<file path="src/rtl/wdt_pkg.sv">
// Shared definitions for the watchdog register block.
// Holds the register offsets, the WTOCNT reset value, the STATUS bit
// positions, the bus request record and the handshake FSM state encoding.
package wdt_pkg;

    localparam logic [7:0] OFF_CTRL   = 8'h00;
    localparam logic [7:0] OFF_LIVE   = 8'h04;
    localparam logic [7:0] OFF_WTOCNT = 8'h08;
    localparam logic [7:0] OFF_STATUS = 8'h0C;
    localparam logic [7:0] OFF_IRQEN  = 8'h10;

    localparam logic [31:0] WTOCNT_RST = 32'hFFFF_FFFF;

    localparam int STATUS_STICKY_BIT = 0;
    localparam int STATUS_WTO_BIT    = 1;

    typedef enum logic [0:0] {
        ST_IDLE = 1'b0,
        ST_RESP = 1'b1
    } state_e;

    typedef struct packed {
        logic        write;
        logic [7:0]  addr;
        logic [31:0] wdata;
    } req_t;

endpackage

</file>
<file path="src/rtl/wdt_regfile_if.sv">
// Request/response bus between a host and the watchdog register block.
// master: issues requests, consumes responses.
// slave : accepts requests (req_ready), returns rsp_valid/rsp_rdata/rsp_err.
interface wdt_regfile_if;

    logic        req_valid;
    logic        req_ready;
    logic        req_write;
    logic [7:0]  req_addr;
    logic [31:0] req_wdata;
    logic        rsp_valid;
    logic        rsp_ready;
    logic [31:0] rsp_rdata;
    logic        rsp_err;

    modport master (
        output req_valid, req_write, req_addr, req_wdata, rsp_ready,
        input  req_ready, rsp_valid, rsp_rdata, rsp_err
    );

    modport slave (
        input  req_valid, req_write, req_addr, req_wdata, rsp_ready,
        output req_ready, rsp_valid, rsp_rdata, rsp_err
    );

endinterface

</file>
<file path="src/rtl/wdt_top.sv">
// Watchdog subsystem: register file plus the down-counter it controls.
// Ports:
//   clk, rst - clock, synchronous active-high reset
//   bus      - slave side of the register bus
//   irq      - timeout interrupt from the register file
// The counter reloads from WTOCNT while disabled or on a kick, counts down
// while enabled, and raises WTO on reaching zero. WTO_write pulses the cycle
// after WTO changes so the register file can latch the sticky status.
module wdt_top
    import wdt_pkg::*;
(
    input  logic          clk,
    input  logic          rst,
    wdt_regfile_if.slave  bus,
    output logic          irq
);

    logic        wden;
    logic        wdlive;
    logic [31:0] wtocnt;
    logic        wto;
    logic        wto_write;
    logic [31:0] cnt;

    wdt_regfile u_regfile (
        .clk       (clk),
        .rst       (rst),
        .bus       (bus),
        .WDEN      (wden),
        .WDLIVE    (wdlive),
        .WTOCNT    (wtocnt),
        .WTO       (wto),
        .WTO_write (wto_write),
        .irq       (irq)
    );

    always_ff @(posedge clk) begin
        if (rst) begin
            cnt       <= WTOCNT_RST;
            wto       <= 1'b0;
            wto_write <= 1'b0;
        end else begin
            wto_write <= 1'b0;
            if (!wden || wdlive) begin
                cnt <= wtocnt;
                if (wto) begin
                    wto       <= 1'b0;
                    wto_write <= 1'b1;
                end
            end else if (cnt != 32'd0) begin
                cnt <= cnt - 32'd1;
            end else if (!wto) begin
                wto       <= 1'b1;
                wto_write <= 1'b1;
            end
        end
    end

endmodule

</file>
<file path="src/rtl/wdt_regfile.sv">
// Watchdog control/status register file.
// Ports:
//   clk, rst   - clock, synchronous active-high reset
//   bus        - slave side of the request/response bus (one outstanding access)
//   WDEN       - watchdog enable (CTRL bit0)
//   WDLIVE     - one-cycle kick pulse after a write to LIVE
//   WTOCNT     - timeout reload count
//   WTO        - timeout level from the watchdog counter
//   WTO_write  - WTO changed last cycle
//   irq        - registered sticky-timeout & IRQEN interrupt
module wdt_regfile
    import wdt_pkg::*;
(
    input  logic           clk,
    input  logic           rst,
    wdt_regfile_if.slave   bus,
    output logic           WDEN,
    output logic           WDLIVE,
    output logic [31:0]    WTOCNT,
    input  logic           WTO,
    input  logic           WTO_write,
    output logic           irq
);

    localparam logic [0:0] IDLE = ST_IDLE;
    localparam logic [0:0] RESP = ST_RESP;

    logic [0:0]  state;
    logic        sticky;
    logic        irqen;
    logic [31:0] rdata_q;
    logic        err_q;

    req_t        req;
    logic        accept;
    logic        hit_ctrl, hit_live, hit_cnt, hit_status, hit_irqen, mapped;
    logic [31:0] rd_val;
    logic        rd_err;
    logic        wr_ok;
    logic        sticky_set, sticky_clr;

    assign req = '{write: bus.req_write, addr: bus.req_addr, wdata: bus.req_wdata};

    // Not ready while reset is held, even though the state is already IDLE.
    assign bus.req_ready = (state == IDLE) && !rst;
    assign bus.rsp_valid = (state == RESP);
    assign bus.rsp_rdata = rdata_q;
    assign bus.rsp_err   = err_q;

    assign accept = bus.req_valid && bus.req_ready;

    // Exact 8-bit compares: any misaligned offset misses every register.
    assign hit_ctrl   = (req.addr == OFF_CTRL);
    assign hit_live   = (req.addr == OFF_LIVE);
    assign hit_cnt    = (req.addr == OFF_WTOCNT);
    assign hit_status = (req.addr == OFF_STATUS);
    assign hit_irqen  = (req.addr == OFF_IRQEN);
    assign mapped     = hit_ctrl | hit_live | hit_cnt | hit_status | hit_irqen;

    // Response contents for the access being accepted. Writes return 0;
    // reads see register values from before this edge's updates.
    always_comb begin
        rd_val = '0;
        rd_err = 1'b0;
        if (!mapped) begin
            rd_err = 1'b1;
        end else if (req.write) begin
            // WTOCNT is locked while the watchdog runs.
            rd_err = hit_cnt && WDEN;
        end else begin
            if (hit_ctrl)  rd_val[0] = WDEN;
            if (hit_cnt)   rd_val    = WTOCNT;
            if (hit_status) begin
                rd_val[STATUS_STICKY_BIT] = sticky;
                rd_val[STATUS_WTO_BIT]    = WTO;
            end
            if (hit_irqen) rd_val[0] = irqen;
        end
    end

    assign wr_ok      = accept && req.write && !rd_err;
    assign sticky_set = WTO_write && WTO;
    assign sticky_clr = wr_ok && hit_status && req.wdata[STATUS_STICKY_BIT];

    always_ff @(posedge clk) begin
        if (rst) begin
            state   <= IDLE;
            rdata_q <= '0;
            err_q   <= 1'b0;
            WDEN    <= 1'b0;
            WDLIVE  <= 1'b0;
            WTOCNT  <= WTOCNT_RST;
            sticky  <= 1'b0;
            irqen   <= 1'b0;
            irq     <= 1'b0;
        end else begin
            WDLIVE <= wr_ok && hit_live;
            // Set wins over a simultaneous clear.
            sticky <= sticky_set | (sticky & ~sticky_clr);
            irq    <= sticky & irqen;

            if (wr_ok && hit_ctrl)  WDEN   <= req.wdata[0];
            if (wr_ok && hit_cnt)   WTOCNT <= req.wdata;
            if (wr_ok && hit_irqen) irqen  <= req.wdata[0];

            case (state)
                IDLE: begin
                    if (accept) begin
                        state   <= RESP;
                        rdata_q <= rd_val;
                        err_q   <= rd_err;
                    end
                end
                RESP: begin
                    if (bus.rsp_ready) state <= IDLE;
                end
                default: state <= IDLE;
            endcase
        end
    end

endmodule
</file>
<file path="src/flat_wrapper.sv">
// flat-port wrapper written by rule: the top's interface ports become plain ports
module wdt_top_flat import wdt_pkg::*;
  (clk, rst, irq, bus_req_valid, bus_req_write, bus_req_addr, bus_req_wdata, bus_rsp_ready, bus_req_ready, bus_rsp_valid, bus_rsp_rdata, bus_rsp_err);
  wdt_regfile_if bus_i ();
  input  logic clk;
  input  logic rst;
  output logic irq;
  input wire logic [$bits(bus_i.req_valid)-1:0] bus_req_valid;
  input wire logic [$bits(bus_i.req_write)-1:0] bus_req_write;
  input wire logic [$bits(bus_i.req_addr)-1:0] bus_req_addr;
  input wire logic [$bits(bus_i.req_wdata)-1:0] bus_req_wdata;
  input wire logic [$bits(bus_i.rsp_ready)-1:0] bus_rsp_ready;
  output wire logic [$bits(bus_i.req_ready)-1:0] bus_req_ready;
  output wire logic [$bits(bus_i.rsp_valid)-1:0] bus_rsp_valid;
  output wire logic [$bits(bus_i.rsp_rdata)-1:0] bus_rsp_rdata;
  output wire logic [$bits(bus_i.rsp_err)-1:0] bus_rsp_err;
  assign bus_i.req_valid = bus_req_valid;
  assign bus_i.req_write = bus_req_write;
  assign bus_i.req_addr = bus_req_addr;
  assign bus_i.req_wdata = bus_req_wdata;
  assign bus_i.rsp_ready = bus_rsp_ready;
  assign bus_req_ready = bus_i.req_ready;
  assign bus_rsp_valid = bus_i.rsp_valid;
  assign bus_rsp_rdata = bus_i.rsp_rdata;
  assign bus_rsp_err = bus_i.rsp_err;
  wdt_top u_core (.clk(clk), .rst(rst), .bus(bus_i), .irq(irq));
endmodule
</file>
<file path="config.mk">
export PLATFORM = asap7
export DESIGN_NAME = wdt_top_flat
export DESIGN_NICKNAME = d
export VERILOG_FILES = /design/src/rtl/wdt_pkg.sv /design/src/rtl/wdt_regfile_if.sv /design/src/rtl/wdt_top.sv /design/src/rtl/wdt_regfile.sv /design/src/flat_wrapper.sv
export SDC_FILE = /design/constraint.sdc
export NUM_CORES = 1
export LEC_CHECK = 0
export ABC_AREA = 1
export ABC_CLOCK_PERIOD_IN_PS = 480
export CORE_MARGIN = 0.75
export CORE_UTILIZATION = 41
export CORNER = BC
export CTS_BUF_LIST = BUFx8_ASAP7_75t_R
export DETAILED_ROUTE_END_ITERATION = 16
export DONT_BUFFER_PORTS = 1
export GPL_TIMING_DRIVEN = 0
export SLEW_MARGIN = 0
export SYNTH_ARGS = -nofsm -noshare
export SYNTH_HDL_FRONTEND = slang
export SYNTH_SLANG_ARGS = --single-unit
</file>
<file path="constraint.sdc">
# times in ps, capacitances in fF
create_clock -name clk -period 480 [get_ports clk]
set_clock_uncertainty 5 [all_clocks]
set_input_delay 0 -clock clk [delete_from_list [all_inputs] [get_ports clk]]
set_output_delay 0 -clock clk [all_outputs]
set_load 0.5 [all_outputs]
</file>
<file path="asap7_excerpts/config.mk">
# From asap7/config.mk (excerpt)
# The design's config.mk overrides what is set with ?=.
export DONT_USE_CELLS          = *x1p*_ASAP7* *xp*_ASAP7*
export DONT_USE_CELLS          += SDF* ICG*
export IO_PLACER_H             ?= M4
export IO_PLACER_V             ?= M5
export PLACE_DENSITY ?= 0.60
export MIN_ROUTING_LAYER       ?= M2
export MIN_CLK_ROUTING_LAYER   ?= M4
export MAX_ROUTING_LAYER       ?= M7
</file>
<file path="asap7_excerpts/tech.lef">
# From asap7/lef/asap7_tech_1x_201209.lef (excerpt)
LAYER M1
  TYPE ROUTING ;
  DIRECTION VERTICAL ;
  PITCH 0.036 ;
  WIDTH 0.018 ;
END M1
LAYER M2
  TYPE ROUTING ;
  DIRECTION HORIZONTAL ;
  WIDTH 0.018 ;
  PITCH 0.045 0.036 ;
END M2
LAYER M3
  TYPE ROUTING ;
  DIRECTION VERTICAL ;
  PITCH 0.036 ;
  WIDTH 0.018 ;
END M3
LAYER M4
  TYPE ROUTING ;
  DIRECTION HORIZONTAL ;
  PITCH 0.048 ;
  WIDTH 0.024 ;
END M4
LAYER M5
  TYPE ROUTING ;
  DIRECTION VERTICAL ;
  PITCH 0.048 ;
  WIDTH 0.024 ;
END M5
LAYER M6
  TYPE ROUTING ;
  DIRECTION HORIZONTAL ;
  PITCH 0.064 ;
  WIDTH 0.032 ;
END M6
LAYER M7
  TYPE ROUTING ;
  DIRECTION VERTICAL ;
  PITCH 0.064 ;
  WIDTH 0.032 ;
  TYPE ROUTING ;
  DIRECTION VERTICAL ;
END M7
# From asap7/lef/asap7sc7p5t_28_R_1x_220121a.lef (excerpt)
SITE asap7sc7p5t
  CLASS CORE ;
  SIZE 0.054 BY 0.270 ;
END asap7sc7p5t
</file>
<file path="asap7_excerpts/setRC.tcl">
# From asap7/setRC.tcl (excerpt)
# Resistance in kohm and capacitance in fF, per um of wire. Final timing uses extracted values instead.
set_layer_rc -layer M2 -resistance 4.62311E-02 -capacitance 1.84542E-01
set_layer_rc -layer M3 -resistance 3.63251E-02 -capacitance 1.53955E-01
set_layer_rc -layer M4 -resistance 2.03083E-02 -capacitance 1.89434E-01
set_layer_rc -layer M5 -resistance 1.93005E-02 -capacitance 1.71593E-01
set_layer_rc -layer M6 -resistance 1.18619E-02 -capacitance 1.76146E-01
set_layer_rc -layer M7 -resistance 1.25311E-02 -capacitance 1.47030E-01
set_wire_rc -signal -resistance 3.23151E-02 -capacitance 1.73323E-01
set_wire_rc -clock -resistance 5.13971E-02 -capacitance 1.44549E-01
</file>
<file path="asap7_excerpts/cells.lib">
/* An excerpt, not the whole library; the values are those that the flow read. It holds, for a
   selection of cell families, the type with the most instances after synthesis (run 1). Some cells
   of the worst setup path after synthesis (run 1) are included. Some of that path's arcs have their
   delay table, with only the index points near the path's slews and loads. Further tables are
   examples, with their first few index points only. All files have the units and conditions of the
   first. Everything else is left out. */
/* asap7/lib/NLDM/asap7sc7p5t_AO_RVT_FF_nldm_211120.lib.gz */
library (asap7sc7p5t_AO_RVT_FF_nldm_211120) {
  delay_model : table_lookup;
  capacitive_load_unit (1,ff);
  leakage_power_unit : "1pW";
  time_unit : "1ps";
  voltage_unit : "1V";
  input_threshold_pct_fall : 50;
  input_threshold_pct_rise : 50;
  nom_temperature : 0;
  nom_voltage : 0.77;
  output_threshold_pct_fall : 50;
  output_threshold_pct_rise : 50;
  slew_lower_threshold_pct_fall : 10;
  slew_lower_threshold_pct_rise : 10;
  slew_upper_threshold_pct_fall : 90;
  slew_upper_threshold_pct_rise : 90;
  operating_conditions (PVT_0P77V_0C) {
    process : 1;
    temperature : 0;
    voltage : 0.77;
  }
  lu_table_template (delay_template_7x7_x1) {
    variable_1 : input_net_transition;
    variable_2 : total_output_net_capacitance;
  }
  cell (AOI21x1_ASAP7_75t_R) {
    area : 0.11664;
    pin (Y) {
      direction : output;
      function : "(!A1 * !B) + (!A2 * !B)";
      max_capacitance : 23.04;
      timing () {
        related_pin : "A2";
        timing_sense : negative_unate;
        timing_type : combinational;
        cell_fall (delay_template_7x7_x1) {
          index_1 ("5, 10, 20, 40");
          index_2 ("0.36, 0.72, 1.44");
          values ( \
            "5.28739, 6.04325, 7.53782", \
            "6.09042, 6.92913, 8.51255", \
            "7.27869, 8.257, 10.0469", \
            "8.80713, 10.0276, 12.2812" \
          );
        }
      }
    }
    pin (A1) {
      direction : input;
      capacitance : 1.23979;
    }
    pin (A2) {
      direction : input;
      capacitance : 1.08977;
    }
    pin (B) {
      direction : input;
      capacitance : 1.24162;
    }
  }
}
/* asap7/lib/NLDM/asap7sc7p5t_INVBUF_RVT_FF_nldm_220122.lib.gz */
library (asap7sc7p5t_INVBUF_RVT_FF_nldm_211120) {
  lu_table_template (delay_template_7x7_x1) {
    variable_1 : input_net_transition;
    variable_2 : total_output_net_capacitance;
  }
  cell (INVx1_ASAP7_75t_R) {
    area : 0.04374;
    leakage_power () {
      value : 32.6162;
    }
    pin (Y) {
      direction : output;
      function : "!A";
      max_capacitance : 46.08;
    }
    pin (A) {
      direction : input;
      capacitance : 0.683716;
    }
  }
  cell (INVx2_ASAP7_75t_R) {
    area : 0.05832;
    pin (Y) {
      direction : output;
      function : "!A";
      max_capacitance : 92.16;
      timing () {
        related_pin : "A";
        timing_sense : negative_unate;
        timing_type : combinational;
        cell_rise (delay_template_7x7_x1) {
          index_1 ("40, 80, 160");
          index_2 ("1.44, 2.88, 5.76");
          values ( \
            "10.978, 14.9511, 21.1601", \
            "14.7425, 20.1642, 28.4331", \
            "20.3441, 27.3995, 38.5863" \
          );
        }
      }
    }
    pin (A) {
      direction : input;
      capacitance : 1.32045;
    }
  }
}
/* asap7/lib/NLDM/asap7sc7p5t_OA_RVT_FF_nldm_211120.lib.gz */
library (asap7sc7p5t_OA_RVT_FF_nldm_211120) {
  cell (OAI21x1_ASAP7_75t_R) {
    area : 0.11664;
    leakage_power () {
      value : 91.5746;
    }
    pin (Y) {
      direction : output;
      function : "(!A1 * !A2) + (!B)";
      max_capacitance : 46.08;
    }
    pin (A1) {
      direction : input;
      capacitance : 1.23921;
    }
    pin (A2) {
      direction : input;
      capacitance : 1.07892;
    }
    pin (B) {
      direction : input;
      capacitance : 1.37889;
    }
  }
}
/* asap7/lib/NLDM/asap7sc7p5t_SIMPLE_RVT_FF_nldm_211120.lib.gz */
library (asap7sc7p5t_SIMPLE_RVT_FF_nldm_250407) {
  lu_table_template (delay_template_7x7) {
    variable_1 : input_net_transition;
    variable_2 : total_output_net_capacitance;
  }
  cell (NAND2x1_ASAP7_75t_R) {
    area : 0.08748;
    pin (Y) {
      direction : output;
      function : "(!A) + (!B)";
      max_capacitance : 46.08;
      timing () {
        related_pin : "A";
        timing_sense : negative_unate;
        timing_type : combinational;
        cell_rise (delay_template_7x7) {
          index_1 ("10, 20, 40");
          index_2 ("2.88, 5.76");
          values ( \
            "15.3268, 23.0008", \
            "18.764, 26.4519", \
            "24.8797, 33.49" \
          );
        }
      }
    }
    pin (A) {
      direction : input;
      capacitance : 1.07898;
    }
    pin (B) {
      direction : input;
      capacitance : 1.08055;
    }
  }
  cell (NAND2x2_ASAP7_75t_R) {
    area : 0.1458;
    pin (Y) {
      direction : output;
      function : "(!A) + (!B)";
      max_capacitance : 92.16;
      timing () {
        related_pin : "A";
        timing_sense : negative_unate;
        timing_type : combinational;
        cell_rise (delay_template_7x7) {
          index_1 ("20, 40, 80");
          index_2 ("1.44, 2.88, 5.76");
          values ( \
            "12.2252, 14.6549, 18.7669", \
            "16.3774, 19.5022, 24.8643", \
            "22.4811, 26.5498, 33.5988" \
          );
        }
      }
    }
    pin (A) {
      direction : input;
      capacitance : 2.09909;
    }
    pin (B) {
      direction : input;
      capacitance : 2.22176;
    }
  }
  cell (NAND3x1_ASAP7_75t_R) {
    area : 0.16038;
    cell_leakage_power : 109.163;
    leakage_power () {
      value : 109.163;
    }
    pin (Y) {
      direction : output;
      function : "(!A) + (!B) + (!C)";
      max_capacitance : 46.08;
      timing () {
        related_pin : "A";
        timing_sense : negative_unate;
        timing_type : combinational;
        cell_rise (delay_template_7x7) {
          index_1 ("20, 40");
          index_2 ("1.44, 2.88, 5.76");
          values ( \
            "13.8669, 18.2093, 26.0992", \
            "18.2424, 23.8799, 32.908" \
          );
        }
      }
    }
    pin (A) {
      direction : input;
      capacitance : 1.42068;
    }
    pin (B) {
      direction : input;
      capacitance : 1.38196;
    }
    pin (C) {
      direction : input;
      capacitance : 1.33341;
    }
  }
  cell (NOR3x2_ASAP7_75t_R) {
    area : 0.2916;
    pin (Y) {
      direction : output;
      function : "(!A * !B * !C)";
      max_capacitance : 92.16;
      timing () {
        related_pin : "C";
        timing_sense : negative_unate;
        timing_type : combinational;
        cell_fall (delay_template_7x7) {
          index_1 ("10, 20, 40, 80");
          index_2 ("2.88, 5.76, 11.52");
          values ( \
            "12.9944, 16.6526, 23.6663", \
            "16.0939, 19.7973, 26.8468", \
            "20.9608, 25.5269, 33.2368", \
            "27.6612, 33.521, 43.4611" \
          );
        }
      }
    }
    pin (A) {
      direction : input;
      capacitance : 2.90047;
    }
    pin (B) {
      direction : input;
      capacitance : 2.83544;
    }
    pin (C) {
      direction : input;
      capacitance : 2.63188;
    }
  }
}
/* asap7/lib/NLDM/asap7sc7p5t_SEQ_RVT_FF_nldm_220123.lib */
library (asap7sc7p5t_SEQ_RVT_FF_nldm_220123) {
  lu_table_template (delay_template_7x7) {
    variable_1 : input_net_transition;
    variable_2 : total_output_net_capacitance;
  }
  power_lut_template (passive_power_template_7x1) {
    variable_1 : input_transition_time;
  }
  cell (DFFHQNx1_ASAP7_75t_R) {
    area : 0.2916;
    leakage_power () {
      value : 150.698;
    }
    pin (QN) {
      direction : output;
      function : "IQN";
      max_capacitance : 46.08;
      timing () {
        related_pin : "CLK";
        timing_sense : non_unate;
        timing_type : rising_edge;
        cell_fall (delay_template_7x7) {
          index_1 ("5, 10");
          index_2 ("1.44, 2.88, 5.76");
          values ( \
            "35.789, 41.5655, 50.4255", \
            "37.3171, 43.095, 51.954" \
          );
        }
      }
    }
    pin (CLK) {
      direction : input;
      capacitance : 0.52201;
      internal_power () {
        when : "(!D * !QN)";
        fall_power (passive_power_template_7x1) {
          index_1 ("5, 10");
          values ( \
            "0.729938, 0.724046" \
          );
        }
      }
    }
    pin (D) {
      direction : input;
      capacitance : 0.62135;
    }
    ff (IQN,IQNN) {
      clocked_on : "CLK";
      next_state : "!D";
    }
  }
}
</file>
# Use of the excerpt's cells after synthesis (run 1)

Cells by type:

| cell type                     | count | area of all instances (sq um) |
|---|---|---|
| DFFHQNx1                      | 105   | 30.618 |
| INVx1                         | 95    | 4.155 |
| OAI21x1                       | 72    | 8.398 |
| NAND3x1                       | 70    | 11.227 |
| NAND2x1                       | 43    | 3.762 |
| AOI21x1                       | 9     | 1.050 |
| NAND2x2                       | 4     | 0.583 |
| INVx2                         | 3     | 0.175 |
| NOR3x2                        | 1     | 0.292 |
| types not in the excerpt (19) | 247   | 25.602 |
| total                         | 649   | 85.862 |

# Cell delays on the worst setup path before layout (run 1)

No wires, ideal clock.

Path kind: reg2reg
Launch clock arrival: 0.0 ps

Arc by arc:

| cell type | timing arc | transitions  | input transition (ps) | load capacitance (fF) | cell delay (ps) | output arrival (ps) |
|---|---|---|---|---|---|---|
| DFFHQNx1  | CLK -> QN  | rise -> fall | 0.0                   | 3.72                  | 42.6            | 42.6 |
| NAND2x2   | A -> Y     | fall -> rise | 28.7                  | 5.18                  | 20.5            | 63.1 |
| NOR2x2    | B -> Y     | rise -> fall | 24.8                  | 2.78                  | 12.1            | 75.2 |
| NAND2x1   | A -> Y     | fall -> rise | 14.6                  | 4.66                  | 21.7            | 96.8 |
| NOR3x2    | C -> Y     | rise -> fall | 33.4                  | 4.92                  | 22.4            | 119.2 |
| NAND3x1   | A -> Y     | fall -> rise | 25.8                  | 4.21                  | 23.7            | 142.9 |
| NOR2x2    | B -> Y     | rise -> fall | 35.0                  | 11.76                 | 27.5            | 170.4 |
| INVx2     | A -> Y     | fall -> rise | 41.7                  | 1.09                  | 10.2            | 180.6 |
| AOI21x1   | A2 -> Y    | rise -> fall | 12.1                  | 0.62                  | 7.0             | 187.5 |

Arrival time: 187.5 ps
Required time: 463.5 ps
Setup slack: 276.0 ps

==> reports/metrics.yaml, run 1 <==
critPathSlowestCell: "DFFHQNx1"
cts_tree: "done"
final_common_cell: "BUFx2"
timing.hold.ws_ps: 2.71
ios: 81
top_usage_layer: "M3"
cts_buffer_depth: 2
design.core.area_sq_um: 206
ys_async_sr_fraction: 0
synth.cell_area_sq_um: 85.9
hold_violations: 0
die_w_microns: 16.0
drtIter0Drc: 86
die_y_microns: 16.0
io_buffers: 0
finalSetupTns_ps: 0
drive_gt1_frac: 0.393
synth.avg_cell_area_sq_um: 0.132
vias: 6119
final-seq-area_sq_um: 30.6
synth_ff_type: "DFFHQNx1"
cp.required_ps: 511
ys_seq_area_frac: 0.357
max_slew_margin: 0.778
period_share: 0.491
worstSetupEndpointType: "flip-flop"
worstPathArrival_ps: 267
htree_levels: 3
hpwlAfterDp_microns: 1370
avgRoutedWirePerCell_microns: 2.02
diodes: 0
grt_pass1_vias: 5917
tightest_slew_ps: 71.0
gp_congestion: 0.565
ir_worst_vdd_uv: 2830
synth_seq_cells: 105
synthCells: 649
synth_cell_types: 28
cap_violations: 0
viasPerCell: 6.62
start_util: 0.416
cts_setup_buffers: 0
m4_usage: 0.0241
globalRouteTotalUtil: 0.0901
timing.fmax_mhz: 4250
start_kind: "flip-flop"
worst-path-max-fanout: 10
ant_nets: 0
syn-num-nets: 694
rows: 53
drc_errors: 0
crit_type: "reg2reg"
final-max-slew-violation-count: 0
grt_pass1_wl_microns: 2970
use_m3: 0.197
mostFrequentLayoutCells: "BUFx2, DFFHQNx1, INVx1"
nFillCells: 988
firstDrtPassIters: 3
clkSinkCount: 105
areaGrowthSynthToFinish_pct: 19.5
insertion_delay_ps: 44
grt_overflow: 0
setup_viol: 0
clkSlewWorstSetupHoldPaths_ps: 16
multi_input_area_sq_um: 47.5
power_density_mw_per_mm2: 5770
die-area_sq_um: 255
nets: 859
yosys_warnings: 1
path_cells: "INVx1 -> NAND2x1 -> NOR3x1 -> NOR3x1 -> BUFx6f -> BUFx12f -> NAND3x1 -> BUFx2 -> NAND3x1 -> BUFx2"
run_status: "finished, final reports clean"
hp-class: "in2reg"
min_period_ps: 236
m2_usage: 0.194
rsz0062_at_grt: "false"
drt_wl_total_microns: 1870
clock-root-buffer: "BUFx8"
grt_max_degree: 19
cts_buffers: 9
p_leak_nw: 68.6
critPathMaxStageDelay_ps: 40
[final cells by class]
class,instances,area share
multi-input combinational,407,0.462
sequential,105,0.298
timing repair buffer,154,0.109
inverter,98,0.0422
buffer,39,0.0337
tap,106,0.0301
clock buffer,9,0.0153
clock inverter,7,0.00838
[final timing paths]
kind                                startpoint                      endpoint  slack, ps  depth (start not counted)
hold / removal                 bus_req_addr[5]  u_core.u_regfile.bus.rsp_err          3                          6
setup / recovery         u_core.u_regfile.WDEN   u_core.u_regfile.WTOCNT[23]        244                         10
setup reg to reg         u_core.u_regfile.WDEN   u_core.u_regfile.WTOCNT[23]        244                         10
hold reg to reg   u_core.u_regfile.bus.rsp_err  u_core.u_regfile.bus.rsp_err         36                          1
[registers in the layout, summed over array words and instances, names as in the netlist]
signal                          flops
u_core.wto_write                    1
u_core.cnt                         32
u_core.u_regfile.bus.rsp_valid      1
u_core.wto                          1
u_core.u_regfile.irqen              1
u_core.u_regfile.irq                1
u_core.u_regfile.sticky             1
u_core.u_regfile.WDLIVE             1
u_core.u_regfile.WDEN               1
u_core.u_regfile.bus.rsp_err        1
u_core.u_regfile.WTOCNT            32
u_core.u_regfile.bus.rsp_rdata     32
[what timing repair did]
item / in CTS / in global routing
hold buffers: 154 / 0
hold endpoints to repair: 47 / 0
gates resized for setup: 0 / 0
[per-layer routing]
metal	vias up	wire, microns
M7	-	0
M6	0	0
M5	0	40
M4	54	120
M3	255	985
M2	3359	727
M1	2451	-
[power by group]
| group | switching [mW] | leakage, nW | total, mW | internal, mW |
|---|---|---|---|---|
| sequential | 0.000445 | 14.7 | 0.329 | 0.329 |
| clock | 0.129 | 1.87 | 0.224 | 0.0952 |
| combinational | 0.0223 | 52.0 | 0.0386 | 0.0163 |
| total | 0.152 | 68.6 | 0.592 | 0.440 |
[cells in the mapped netlist, types with 18 or more instances]
cell type	instances	area share
DFFHQNx1	105	0.36
INVx1	95	0.048
OAI21x1	72	0.098
NAND3x1	70	0.13
NAND2x1	43	0.044
OA21x2	38	0.045
AND2x2	37	0.038
NOR2x1	34	0.035
BUFx2	29	0.025
AO32x1	20	0.027
AO21x1	18	0.018
XOR2x2	18	0.034
[logic make-up after synthesis]
family                 Yosys count  synth area share
AO/OA/AOI/OAI                  163             0.212
XOR/XNOR                        21            0.0392
buffers and inverters          137            0.0907
flip-flops                     105             0.357
AND/OR/NAND/NOR                223             0.302
[per-stage QoR]
step | utilization | instance area [sq um] | power (mW) | setup WS [ps] | std cells
6_report | 0.497 | 103 | 0.592 | 244 | 925
5_1_grt | 0.497 | 103 | 0.603 | 233 | 925
4_1_cts | 0.497 | 103 | 0.592 | 247 | 925
3_5_place_dp | 0.431 | 89.0 | 0.362 | 254 | 755
3_3_place_gp | 0.431 | 89.0 | 0.362 | 255 | 755
2_1_floorplan | - | 85.9 | 0.359 | 276 | 649
[critical path: cells and delay by family (launching register included)]
family	cells	cell delay (ps)
flip-flops	1	40
buffers and inverters	5	103
AND/OR/NAND/NOR	5	73
(Power assumes the default switching activity.)
==> run 2: changes to the inputs <==
--- a/config.mk
+++ b/config.mk
@@ -6,7 +6,7 @@
 export NUM_CORES = 1
 export LEC_CHECK = 0
 export ABC_AREA = 1
-export ABC_CLOCK_PERIOD_IN_PS = 480
+export ABC_CLOCK_PERIOD_IN_PS = 240
 export CORE_MARGIN = 0.75
 export CORE_UTILIZATION = 41
 export CORNER = BC
==> constraint.sdc (replaced) <==
# times in ps, capacitances in fF
create_clock -name clk -period 240 [get_ports clk]
set_clock_uncertainty 5 [all_clocks]
set_input_delay 0 -clock clk [delete_from_list [all_inputs] [get_ports clk]]
set_output_delay 0 -clock clk [all_outputs]
set_load 0.5 [all_outputs]
==> reports/metrics.yaml, run 2 (synthesis gave the netlist of run 1 again) <==
cts_tree: "done"
power_density_mw_per_mm2: 11500
final-max-slew-violation-count: 0
clock-root-buffer: "BUFx8"
timing.hold.ws_ps: 3.77
design.core.area_sq_um: 206
critPathMaxStageDelay_ps: 48
max_slew_margin: 0.785
insertion_delay_ps: 44
io_buffers: 0
clkSinkCount: 105
placed_cells: 755
firstDrtPassIters: 4
drt_wl_total_microns: 1880
cap_violations: 0
hold_violations: 0
worstPathArrival_ps: 255
ios: 81
path_buf_inv: 1
critPathSlowestCell: "DFFHQNx1"
hpwlAfterDp_microns: 1370
start_util: 0.416
ir_worst_vdd_uv: 5620
cp.required_ps: 268
diodes: 0
worstSetupEndpointType: "flip-flop"
p_total_mw: 1.18
viasPerCell: 6.57
vias: 6101
p_comb_frac: 0.066
clkPwrFrac: 0.378
avgRoutedWirePerCell_microns: 2.02
crit_type: "reg2reg"
timing.fmax_mhz: 4400
crit_top_cell: "NOR2x2"
hp-class: "in2reg"
tightest_slew_ps: 68.9
crit_family: "simple AND/OR/NAND/NOR gates"
min_period_ps: 227
grt_pass1_vias: 5902
nets: 862
fin_ws_ps: 12.9
rsz0062_at_grt: "false"
mostFrequentLayoutCells: "BUFx2, DFFHQNx1, INVx1"
path_cells: "NAND2x2 -> NOR2x2 -> NAND2x1 -> NOR3x2 -> NAND3x1 -> NOR2x2 -> BUFx6f -> OAI21x1"
drc_errors: 0
die-area_sq_um: 255
p_int_mw: 0.881
p_switching_mw: 0.303
seqPwrFrac: 0.556
worst-path-max-fanout: 10
ant_nets: 0
start_kind: "flip-flop"
period_share: 0.946
htree_levels: 3
rows: 53
gp_congestion: 0.565
final_cells: 928
final_common_cell: "BUFx2"
die_w_microns: 16.0
p_leak_nw: 68.9
die_y_microns: 16.0
finalSetupTns_ps: 0
clkSlewWorstSetupHoldPaths_ps: 16
cts_buffers: 9
switching_share: 0.256
grt_pass1_wl_microns: 2970
place_ws_ps: 14.3
globalRouteTotalUtil: 0.0901
drive_gt1_frac: 0.397
setup_viol: 0
cts_buffer_depth: 2
drtIter0Drc: 78
grt_max_degree: 19
run_status: "finished, final reports clean"
areaGrowthSynthToFinish_pct: 19.9
grt_overflow: 0
-- run 2: changes by cell type in the layout (fill, tap and decap cells not counted) --
cell,delta
INVx2,+1
BUFx2,+2
INVx1,-1
BUFx6f,+1
-- run 2: repair_timing --
action | 4_1_cts | 5_1_grt
resized for setup | 0 | 1
hold buffers | 155 | 1
endpoints found under the setup margin | 0 | 25
endpoints found under the hold margin | 47 | 1
setup buffers | 0 | 1
-- run 2: tightest hold or removal path: cells and delay by family --
family	cells	cell delay [ps]
and+or+nand+nor	3	37
buffers and inverters	1	13
AOI/OAI and AO/OA	2	14
-- run 2: path summary, 6_finish.rpt --
check	startpoint	end	slack (ps)	cells after the start
setup reg to reg	u_core.cnt[0]	u_core.cnt[12]	13	8
hold / removal	bus_req_addr[0]	u_core.u_regfile.bus.rsp_rdata[1]	4	6
setup / recovery	u_core.cnt[0]	u_core.cnt[12]	13	8
hold reg to reg	u_core.u_regfile.bus.rsp_err	u_core.u_regfile.bus.rsp_err	36	1
-- run 2: final cells by class --
class | instances | area (sq um)
Fill cell | 989 | 103
Multi-Input combinational cell | 407 | 47.5
Sequential cell | 105 | 30.6
Timing Repair Buffer | 157 | 11.5
Inverter | 98 | 4.34
Buffer | 39 | 3.46
Tap cell | 106 | 3.09
Clock buffer | 9 | 1.57
Clock inverter | 7 | 0.860
-- run 2: per-layer routing --
layer | GRT usage | wire [microns]
M2 | 0.194 | 726
M3 | 0.197 | 992
M4 | 0.0243 | 119
M5 | 0.0186 | 40
M6 | 0 | 0
M7 | 0 | 0
-- run 2: through the flow --
stage	util	cell area, sq um
after floorplan	-	85.9
after global placement	0.431	89.0
after detailed placement	0.431	89.0
after CTS	0.498	103
after global routing	0.499	103
final	0.499	103
-- run 2: power groups by stage --
stage,Clock [mW],Combinational (mW),Sequential (mW)
2_1_floorplan,0,0.0353,0.683
3_3_place_gp,0,0.0409,0.683
3_5_place_dp,0,0.0413,0.683
4_1_cts,0.449,0.0774,0.659
5_1_grt,0.469,0.0816,0.658
6_report,0.447,0.0784,0.659
==> run 3: changes to the inputs <==
--- a/config.mk
+++ b/config.mk
@@ -7,6 +7,7 @@
 export LEC_CHECK = 0
 export ABC_AREA = 1
 export ABC_CLOCK_PERIOD_IN_PS = 240
+export CORE_ASPECT_RATIO = 2
 export CORE_MARGIN = 0.75
 export CORE_UTILIZATION = 41
 export CORNER = BC
@@ -14,6 +15,7 @@
 export DETAILED_ROUTE_END_ITERATION = 16
 export DONT_BUFFER_PORTS = 1
 export GPL_TIMING_DRIVEN = 0
+export SETUP_SLACK_MARGIN = 20.0
 export SLEW_MARGIN = 0
 export SYNTH_ARGS = -nofsm -noshare
 export SYNTH_HDL_FRONTEND = slang
==> reports/metrics.yaml, run 3 (synthesis gave the netlist of run 1 again) <==
run_status: "finished, final reports clean"
grt_pass1_wl_microns: 3190
p_int_mw: 0.920
worstReg2RegStart: "u_core.cnt[5]"
cts_tree: "done"
timing.rr.end: "u_core.cnt[14]"
die_w_microns: 11.7
postLayoutCellArea_sq_um: 105
htree_levels: 3
drc_errors: 0
crit_family: "simple AND/OR/NAND/NOR gates"
worstSetupEndpointType: "flip-flop"
worstPathArrival_ps: 241
final-max-slew-violation-count: 0
drtIter0Drc: 81
start_util: 0.415
rows: 75
clkPwrFrac: 0.368
timing.fmax_mhz: 4670
ir_worst_vdd_uv: 4400
finalSetupTns_ps: 0
power_density_mw_per_mm2: 11500
grt_pass1_vias: 6230
multi_input_area_sq_um: 47.9
clock-root-buffer: "BUFx8"
seqPwrFrac: 0.549
cap_violations: 0
critPathSlowestCell: "DFFHQNx1"
clkSinkCount: 105
crit_top_cell: "OAI21x1"
cts_buffers: 9
ios: 81
r2r_cells: 8
viasPerCell: 6.24
tightest_slew_ps: 76.6
areaGrowthSynthToFinish_pct: 22.1
timing.hold.ws_ps: 3.06
hold_violations: 0
path_buf_inv: 1
crit_start: "u_core.cnt[5]"
drt_wl_total_microns: 2100
insertion_delay_ps: 44
cp.depth: 8
worst-path-max-fanout: 10
hold_path.startpoint: "bus_req_write"
clkSlewWorstSetupHoldPaths_ps: 15
setup_viol: 0
nets: 869
crit_path_end: "u_core.cnt[14]"
crit_type: "reg2reg"
nFillCells: 1020
p_switching_mw: 0.281
grt_overflow: 0
design.core.area_sq_um: 207
grt_max_degree: 16
rrSetupSlack_ps: 26
hp-class: "in2reg"
critPathMaxStageDelay_ps: 45
globalRouteTotalUtil: 0.102
ant_nets: 0
vias: 6111
p_comb_frac: 0.083
min_period_ps: 214
cts_buffer_depth: 2
post-route-util: 0.507
mostFrequentLayoutCells: "BUFx2, DFFHQNx1, INVx1"
diodes: 0
placed_area_sq_um: 90.2
rsz0062_at_grt: "false"
io_buffers: 0
switching_share: 0.234
die_y_microns: 22.0
path_cells: "NAND2x1 -> NOR2x1 -> NAND2x2 -> NOR3x2 -> NAND3x1 -> OAI21x1 -> BUFx3 -> OAI21x1"
die-area_sq_um: 258
firstDrtPassIters: 4
max_slew_margin: 0.761
avgRoutedWirePerCell_microns: 2.14
start_kind: "flip-flop"
cp.required_ps: 267
final-seq-area_sq_um: 30.6
period_share: 0.892
p_leak_nw: 66.7
hpwlAfterDp_microns: 1550
gp_congestion: 0.567
drive_gt1_frac: 0.402
final_common_cell: "BUFx2"
run 3: worst register-to-register path, stage delays in order (launching register included):
cell	delay (ps)
DFFHQNx1	45
NAND2x1	19
NOR2x1	18
NAND2x2	18
NOR3x2	20
NAND3x1	18
OAI21x1	15
BUFx3	25
OAI21x1	19
run 3: metrics by stage:
| step | power (mW) | std cells | worst slack, ps |
|---|---|---|---|
| detailed placement | 0.726 | 799 | 14.6 |
| global route | 1.23 | 979 | 20.1 |
| floorplan | 0.718 | 649 | 36.0 |
| CTS | 1.20 | 975 | 20.9 |
| global placement | 0.725 | 799 | 16.6 |
| finish | 1.20 | 979 | 25.8 |
run 3: metal layers:
| layer | part of all wire | global-route usage | wire (microns) |
|---|---|---|---|
| M7 | 0 | 0 | 0 |
| M6 | 0 | 0 | 0 |
| M5 | 0.048 | 0.0386 | 100 |
| M4 | 0.046 | 0.0243 | 96 |
| M3 | 0.60 | 0.255 | 1260 |
| M2 | 0.31 | 0.167 | 641 |
run 3: timing repair:
action	4_1_cts	5_1_grt
setup endpoints to repair	28	59
endpoints found under the hold margin	47	0
cloned	1	0
gates resized for setup	2	3
setup buffers	2	4
hold buffers	157	0
pin swaps	1	1
run 3: worst min path at each step:
stage                                        to  slack (ps)  cells after the start
finish               u_core.u_regfile.WTOCNT[7]           3                      6
global route         u_core.u_regfile.WTOCNT[8]           4                      6
CTS                  u_core.u_regfile.WTOCNT[8]         0.4                      6
detailed placement  u_core.u_regfile.WTOCNT[22]           3                      2
global placement     u_core.u_regfile.WTOCNT[2]           3                      2
floorplan                 u_core.u_regfile.WDEN           2                      2
run 3: power groups by stage:
stage	combinational [mW]	clock [mW]	sequential, mW
global route	0.103	0.464	0.659
global placement	0.0424	0	0.683
detailed placement	0.0428	0	0.683
floorplan	0.0353	0	0.683
CTS	0.0955	0.444	0.660
finish	0.100	0.442	0.659
run 3: final cells by class:
class                   instances  share of cell area
well taps                     150              0.0417
clock buffers                  11              0.0184
flip-flops and latches        105               0.292
clock inverters                 5             0.00264
plain buffers                  39              0.0330
multi-input cells             408               0.457
repair buffers                163               0.114
inverters                      98              0.0415
